--- src/rtl/async_fifo_pkg.sv ---
// Shared constants and types for the single-clock FIFO core.
// Holds the default geometry, the pointer-index width derivation and the
// pointer type for the default configuration.
package async_fifo_pkg;

    localparam int DEFAULT_DEPTH = 8;
    localparam int DEFAULT_WIDTH = 8;

    // Index width needed to address every entry of a FIFO of the given depth.
    function automatic int addrWidth(input int depth);
        return $clog2(depth);
    endfunction

    localparam int DEFAULT_ADDR_W = addrWidth(DEFAULT_DEPTH);

    // Pointer for the default geometry: index bits plus one wrap bit on top.
    typedef logic [DEFAULT_ADDR_W:0] ptr_t;

endpackage

--- src/rtl/async_fifo_core_fifo_mem.sv ---
// Storage for the FIFO: DEPTH x WIDTH register array with a synchronous
// write port and a registered read port. The read register is cleared by
// rst; the array itself is never reset.
module fifo_mem
    import async_fifo_pkg::*;
#(
    parameter int DEPTH = DEFAULT_DEPTH,
    parameter int WIDTH = DEFAULT_WIDTH,
    localparam int ADDR_W = addrWidth(DEPTH)
) (
    input  logic              clk,
    input  logic              rst,
    input  logic              wr_en_i,
    input  logic [ADDR_W-1:0] wr_addr_i,
    input  logic [WIDTH-1:0]  wr_data_i,
    input  logic              rd_en_i,
    input  logic [ADDR_W-1:0] rd_addr_i,
    output logic [WIDTH-1:0]  rd_data_o
);

    logic [WIDTH-1:0] mem_q [DEPTH];
    logic [WIDTH-1:0] rd_data_q;
    logic [WIDTH-1:0] rd_data_d;

    // Array write; contents survive reset since the pointers decide what is valid.
    always_ff @(posedge clk) begin
        if (wr_en_i) begin
            mem_q[wr_addr_i] <= wr_data_i;
        end
    end

    // Read register holds its value unless a read is accepted.
    always_comb begin
        rd_data_d = rd_data_q;
        if (rd_en_i) begin
            rd_data_d = mem_q[rd_addr_i];
        end
    end

    // Read data register, cleared to zero by the asynchronous reset.
    always_ff @(posedge clk or posedge rst) begin
        if (rst) begin
            rd_data_q <= '0;
        end else begin
            rd_data_q <= rd_data_d;
        end
    end

    assign rd_data_o = rd_data_q;

endmodule

--- src/rtl/async_fifo_core.sv ---
// Single-clock FIFO core: pointer bookkeeping and full/empty decode around
// the fifo_mem storage block.
// Optional feature macro FIFO_LEVEL_EN adds the occupancy output "level" and
// sticky "overflow"/"underflow" error flags.
module async_fifo_core
    import async_fifo_pkg::*;
#(
    parameter int DEPTH = DEFAULT_DEPTH,
    parameter int WIDTH = DEFAULT_WIDTH,
    localparam int ADDR_W = addrWidth(DEPTH)
) (
    input  logic             clk,
    input  logic             rst,
    input  logic             wr_en,
    input  logic [WIDTH-1:0] wr_data,
    input  logic             rd_en,
    output logic [WIDTH-1:0] rd_data,
`ifdef FIFO_LEVEL_EN
    output logic [ADDR_W:0]  level,
    output logic             overflow,
    output logic             underflow,
`endif
    output logic             full,
    output logic             empty
);

    localparam logic [ADDR_W:0] PTR_ONE = {{ADDR_W{1'b0}}, 1'b1};

    // Pointers carry one extra MSB as a wrap bit so full and empty differ.
    logic [ADDR_W:0] wr_ptr_q;
    logic [ADDR_W:0] wr_ptr_d;
    logic [ADDR_W:0] rd_ptr_q;
    logic [ADDR_W:0] rd_ptr_d;
    logic            wrOk;
    logic            rdOk;

    // Flags decode from registered pointers only, so they lag the access by one edge.
    always_comb begin
        empty = (wr_ptr_q == rd_ptr_q);
        full  = (wr_ptr_q[ADDR_W] != rd_ptr_q[ADDR_W]) &&
                (wr_ptr_q[ADDR_W-1:0] == rd_ptr_q[ADDR_W-1:0]);
        wrOk  = wr_en && !full;
        rdOk  = rd_en && !empty;
    end

    // Each pointer advances by one on its own accepted access, wrapping naturally.
    always_comb begin
        wr_ptr_d = wr_ptr_q;
        rd_ptr_d = rd_ptr_q;
        if (wrOk) begin
            wr_ptr_d = wr_ptr_q + PTR_ONE;
        end
        if (rdOk) begin
            rd_ptr_d = rd_ptr_q + PTR_ONE;
        end
    end

    // Pointer registers; reset discards all stored entries by aligning the pointers.
    always_ff @(posedge clk or posedge rst) begin
        if (rst) begin
            wr_ptr_q <= '0;
            rd_ptr_q <= '0;
        end else begin
            wr_ptr_q <= wr_ptr_d;
            rd_ptr_q <= rd_ptr_d;
        end
    end

    fifo_mem #(
        .DEPTH (DEPTH),
        .WIDTH (WIDTH)
    ) u_mem (
        .clk       (clk),
        .rst       (rst),
        .wr_en_i   (wrOk),
        .wr_addr_i (wr_ptr_q[ADDR_W-1:0]),
        .wr_data_i (wr_data),
        .rd_en_i   (rdOk),
        .rd_addr_i (rd_ptr_q[ADDR_W-1:0]),
        .rd_data_o (rd_data)
    );

`ifdef FIFO_LEVEL_EN
    logic overflow_q;
    logic overflow_d;
    logic underflow_q;
    logic underflow_d;

    // Error flags latch any rejected attempt and stay set until reset.
    always_comb begin
        overflow_d  = overflow_q  | (wr_en && full);
        underflow_d = underflow_q | (rd_en && empty);
    end

    // Sticky error flag registers.
    always_ff @(posedge clk or posedge rst) begin
        if (rst) begin
            overflow_q  <= 1'b0;
            underflow_q <= 1'b0;
        end else begin
            overflow_q  <= overflow_d;
            underflow_q <= underflow_d;
        end
    end

    assign level     = wr_ptr_q - rd_ptr_q;
    assign overflow  = overflow_q;
    assign underflow = underflow_q;
`endif

endmodule

--- config.mk ---
export PLATFORM = asap7
export DESIGN_NAME = async_fifo_core
export DESIGN_NICKNAME = d
export VERILOG_FILES = /design/src/rtl/async_fifo_pkg.sv /design/src/rtl/async_fifo_core_fifo_mem.sv /design/src/rtl/async_fifo_core.sv
export SDC_FILE = /design/constraint.sdc
export NUM_CORES = 1
export LEC_CHECK = 0
export CORE_ASPECT_RATIO = 1.5
export CORE_MARGIN = 1
export CORE_UTILIZATION = 30
export CORNER = BC
export DETAILED_ROUTE_END_ITERATION = 16
export DONT_BUFFER_PORTS = 1
export RECOVER_POWER = 100
export SKIP_LAST_GASP = 1
export SYNTH_ARGS = -nofsm -noshare
export SYNTH_HDL_FRONTEND = slang
export SYNTH_SLANG_ARGS = --single-unit
export TNS_END_PERCENT = 10
--- constraint.sdc ---
# times in ps, capacitances in fF
create_clock -name clk -period 550 [get_ports clk]
set_clock_uncertainty 15 [all_clocks]
set_input_delay 55 -clock clk [delete_from_list [all_inputs] [get_ports clk]]
set_output_delay 55 -clock clk [all_outputs]
set_load 1 [all_outputs]
* Yosys cells after proc, flatten, opt, wreduce, memory -nomap -nowiden *
Memory sizes are Yosys's and may differ from the RTL's. A register that Yosys moved wholly into a read port is not among the register bits.
Cells that the tools add are included.

operators by class
  add/sub/neg operators = 2
  equal/unequal tests = 3
  mux-type cells = 2
  reductions and logical operators = 5

operators with widths
  operator                                                       number
  4-bit by 1-bit adder with 4-bit output, second input constant  2
  4-bit equality test                                            1
  3-bit equality test                                            1
  1-bit logical AND                                              3
  1-bit zero test                                                2
  1-bit 2-to-1 mux                                               2
  1-bit inequality test                                          1

storage, ports and cells
  register bits = 8
  bits in writable memories = 64
  bits of input ports = 12
  output and inout port bits = 10
  logic and storage cells = 15
  memories kept = 1

memory list
  name         depth  width  read ports  clocked after Yosys merged registers in  write ports  line                            source
  u_mem.mem_q  8      8      1           1                                        1            async_fifo_core_fifo_mem.sv:21  logic [WIDTH-1:0] mem_q [DEPTH];

* Logic depth before layout (Yosys ltp) *
  depth in word-level cells = 6
  gate-level depth with buffers = 7
  gate-level depth less buffers = 4

* Hierarchy *
From an unflattened synthesis, not the netlist that was laid out.

unflattened totals
  cell total of the unflattened synthesis = 392
  area, all modules = 56.614 µm²

by module, submodules not included
  module           times used  cells each  area each (µm²)  seq. area each (µm²)
  fifo_mem         1           349         49.732           21.695
  async_fifo_core  1           43          6.882            3.033

* Worst setup path before layout *
OpenSTA, ideal clock, no wires.

  path type = register to output
  start point = register rd_ptr_q[1]
  end point = output full
  arrival = 151.0 ps
  required time = 480.0 ps
  setup slack = 329.0 ps
  stages on the path, launching flop included = 5
  buffers on the path = 1
  cell sequence = DFFASRHQNx1 -> XOR2x1 -> OR4x2 -> BUFx2 -> INVx1

on the way
  word-level cells in the longest chain between the ends = 2

RTL lines
  what                    line                   source
  start, declared         async_fifo_core.sv:32  logic [ADDR_W:0] rd_ptr_q;
  start signal, assigned  async_fifo_core.sv:65  rd_ptr_q <= rd_ptr_d;
  3-bit equality test     async_fifo_core.sv:41  (wr_ptr_q[ADDR_W-1:0] == rd_ptr_q[ADDR_W-1:0]);
  1-bit logical AND       async_fifo_core.sv:40  full = (wr_ptr_q[ADDR_W] != rd_ptr_q[ADDR_W]) &&
  end, declared           async_fifo_core.sv:23  output logic full,

No other way between the ends.

* Final worst setup path *
  start point = register wr_ptr_q[1]
  end point = output full

on the way
  word-level cells in the longest chain between the ends = 2

RTL lines
  what                    line                   source
  start, declared         async_fifo_core.sv:30  logic [ADDR_W:0] wr_ptr_q;
  start signal, assigned  async_fifo_core.sv:64  wr_ptr_q <= wr_ptr_d;
  3-bit equality test     async_fifo_core.sv:41
  1-bit logical AND       async_fifo_core.sv:40

No other way between the ends.

==> run summary <==
=====================================================================================================
WP data required                                                                               480 ps
Synth warnings                                                                                      1
Total count of hold-check failures in the final report                                              0
Wire length of the first global-routing pass                                                  1.83 mm
Worst setup slack after placement                                                              240 ps
Via count                                                                                        3737
Hpwl dp                                                                                        852 um
Detailed-route vias per instance                                                                 6.25
Total Nets Final                                                                                  479
Die Span Y                                                                                    19.2 um
Length of routed wiring on M2                                                                  427 um
DRC marker count from the first detailed-route iteration                                          100
Result of the run                                                                        finished clean
Most used flip-flop cell after synthesis                                                     DFFHQNx1
Crit. End Element                                                                        primary output
Type of the setup path with the least slack                                                   reg2out
Slew Viols, Final                                                                                   0
Die boundary width                                                                            13.5 um
Post-synthesis share of cell area spent on full adders, half adders and majority gates             0%
Cell area power density                                                                  19300 nW/um^2
Number of cells in the finished layout apart from fillers                                         598
RSZ-0062 raised after global routing                                                            false
Cells after synthesis                                                                             465
Boundary Pins                                                                                      22
MaxCap Viol Count                                                                                   0
Path category of the worst min-delay check                                                   in2async
Buffer levels on the longest clock path                                                             2
Fraction of the yosys area taken by sequential cells                                            41.9%
Post-Synthesis Cell Area                                                                    59.0 um^2
Cell with the most instances after synthesis                                                    INVx1
Leading post-synthesis cells by cell area                                                DFFHQNx1, DFFASRHQNx1, AND3x1, AO21x1, AO21x2
Maximum number of pins on one net before global-route repair                                       66
Footprint of the multi-input gates                                                          26.8 um^2
Clock tree from TritonCTS                                                                       built
Worst-Skew Late Latency                                                                         48 ps
Yosys top cell area share                                                                       31.6%
Min setup slack post-route                                                                     158 ps
Drt pass-1 iters                                                                                    3
Distinct cells, synth                                                                              25
Combinational family with the most area after synthesis                                  compound AO/OA/AOI/OAI gates
Site Rows                                                                                          63
Global routing usage summed across all routing layers                                           5.84%
Critical Path AT                                                                               322 ps
Clock slew at reported path FFs                                                                 20 ps
Final routed DRC violation total                                                                    0
Footprint of the flip-flops and latches                                                     24.7 um^2
Maximum fanout count along the critical path                                                       56
Relative max-transition margin                                                                  4.85%
Flops & latches, synth                                                                             80
IR Drop Worst-Case VDD                                                                      0.00371 V
Sink count of the clock tree                                                                       80
M4 routed wirelength                                                                            78 um
Antenna-violating nets left                                                                         0
Vias in the first global route                                                                   3423
Antenna cell count                                                                                  0
Fraction of layout cells with a size suffix above 1                                             25.4%
Congestion Overflow GR                                                                              0
M3 routed WL                                                                                   677 um
# fillers                                                                                         946
PortBufs                                                                                            0
Post-synthesis compound-gate area fraction                                                      23.3%
Highest Clock Rate                                                                           2550 MHz
Average instance area after synthesis                                                      0.127 um^2
Number of gates given a new drive strength after cts                                                0
Cell type contributing the most total cell area after synthesis                              DFFHQNx1
Most frequent cells after synthesis                                                      INVx1, AND3x1, DFFHQNx1
Number of levels in the clock H-tree                                                                3
Wirelength per Cell                                                                           2.02 um
Slew at the pin closest to its max-slew limit                                                  304 ps
Cell count after placement                                                                        571
Post-synthesis simple-gate area fraction                                                        19.6%
Critical Path Source Type                                                                    register
Total negative slack                                                                             0 ps
WL final                                                                                      1.21 mm
Synth-to-Final Area Change                                                                      5.39%
Final worst path period share                                                                   71.3%
Area share of xor/xnor cells in the synthesized design                                          3.36%
Routability congestion estimate from global placement                                           0.544
Die area                                                                                     258 um^2
FFs w/ async S/R, synth                                                                         20.0%
LEAKAGE                                                                                       34.3 nW
Area of the core region                                                                      194 um^2
Setup-failing EPs final                                                                             0
Root cell of the clock tree                                                                     BUFx4
Cts bufs inserted                                                                                   9
Final critical-path required period                                                            392 ps
Initial cell density of the core                                                                30.5%
=====================================================================================================
## logic make-up after synthesis
family / Yosys count
other: 1
DFF: 80
and+or+nand+nor: 125
buffers and inverters: 117
AOI/OAI and AO/OA: 130
xor gates and xnor gates: 12
## area by class of cell
cell class / count / area share, %
inverters: 80 / 5.63
clock buffers: 12 / 2.41
repair buffers: 13 / 1.55
clock inverters: 4 / 0.516
tie cells: 16 / 1.13
flip-flops and latches: 80 / 39.8
multi-input cells: 267 / 43.1
well taps: 126 / 5.91
## layer usage
layer	global-route usage (%)	vias to the layer above	part of all wire (%)
M7	0	-	0
M6	0	0	0
M5	1.79	0	2.1
M4	1.63	18	6.5
M3	13.4	155	56
M2	11.4	2060	35
M1	-	1504	-
## per-stage QoR
step                total power, mW  instance area (um^2)  hold slack (ps)  util [%]
global route                   1.24                  62.2           0.0307      32.1
CTS                            1.20                  62.0            0.250      32.0
floorplan                      1.04                  59.7             28.6         -
global placement               1.05                  60.1             29.9      31.0
detailed placement             1.05                  60.1             29.9      31.0
finish                         1.20                  62.2            0.273      32.1
## worst max-delay path, stage by stage, from the launching register on
cell and delay, ps:
DFFASRHQNx1 65, XOR2x1 28, OR4x1 124, INVx1 34
## registers in the layout (all words and copies together) (netlist names)
signal,cells
rd_ptr_q,4
u_mem.mem_q,64
wr_ptr_q,4
u_mem.rd_data_o,8
## repair_timing
item                                   4_1_cts  5_1_grt
setup buffers                                0        0
endpoints found under the hold margin        2       12
hold buffers                                 2        9
## layout by cell type, fill, tap and decap left out, drive strengths merged, types with 2 or more instances in the layout
master / instances
AND2: 2
AND3: 68
AND4: 8
AO21: 88
BUF: 25
DFFASRHQN: 16
DFFHQN: 64
INV: 84
NAND2: 41
NOR2: 4
OA21: 17
OA211: 16
OA31: 8
OR4: 2
TIEHI: 16
XNOR2: 7
XOR2: 5
## worst paths after layout
kind	from	to	slack, ps	cells past startpoint
setup / recovery	wr_ptr_q[1]	full	158	3
hold / removal	rst	u_mem.rd_data_o[4]	0.3	1
setup reg to reg	wr_ptr_q[1]	wr_ptr_q[1]	171	5
hold reg to reg	u_mem.mem_q[3][3]	u_mem.mem_q[3][3]	30	2
max in group asynchronous	rst	wr_ptr_q[0]	501	1
min in group clk	wr_data[6]	u_mem.mem_q[4][6]	2	2
## where the power goes
| group | switching [mW] | internal [mW] |
|---|---|---|
| logic | 0.275 | 0.296 |
| clock network | 0.0802 | 0.0721 |
| registers | 0.0667 | 0.407 |
| total | 0.422 | 0.776 |
No activity file was read; power rests on OpenSTA's default activity.
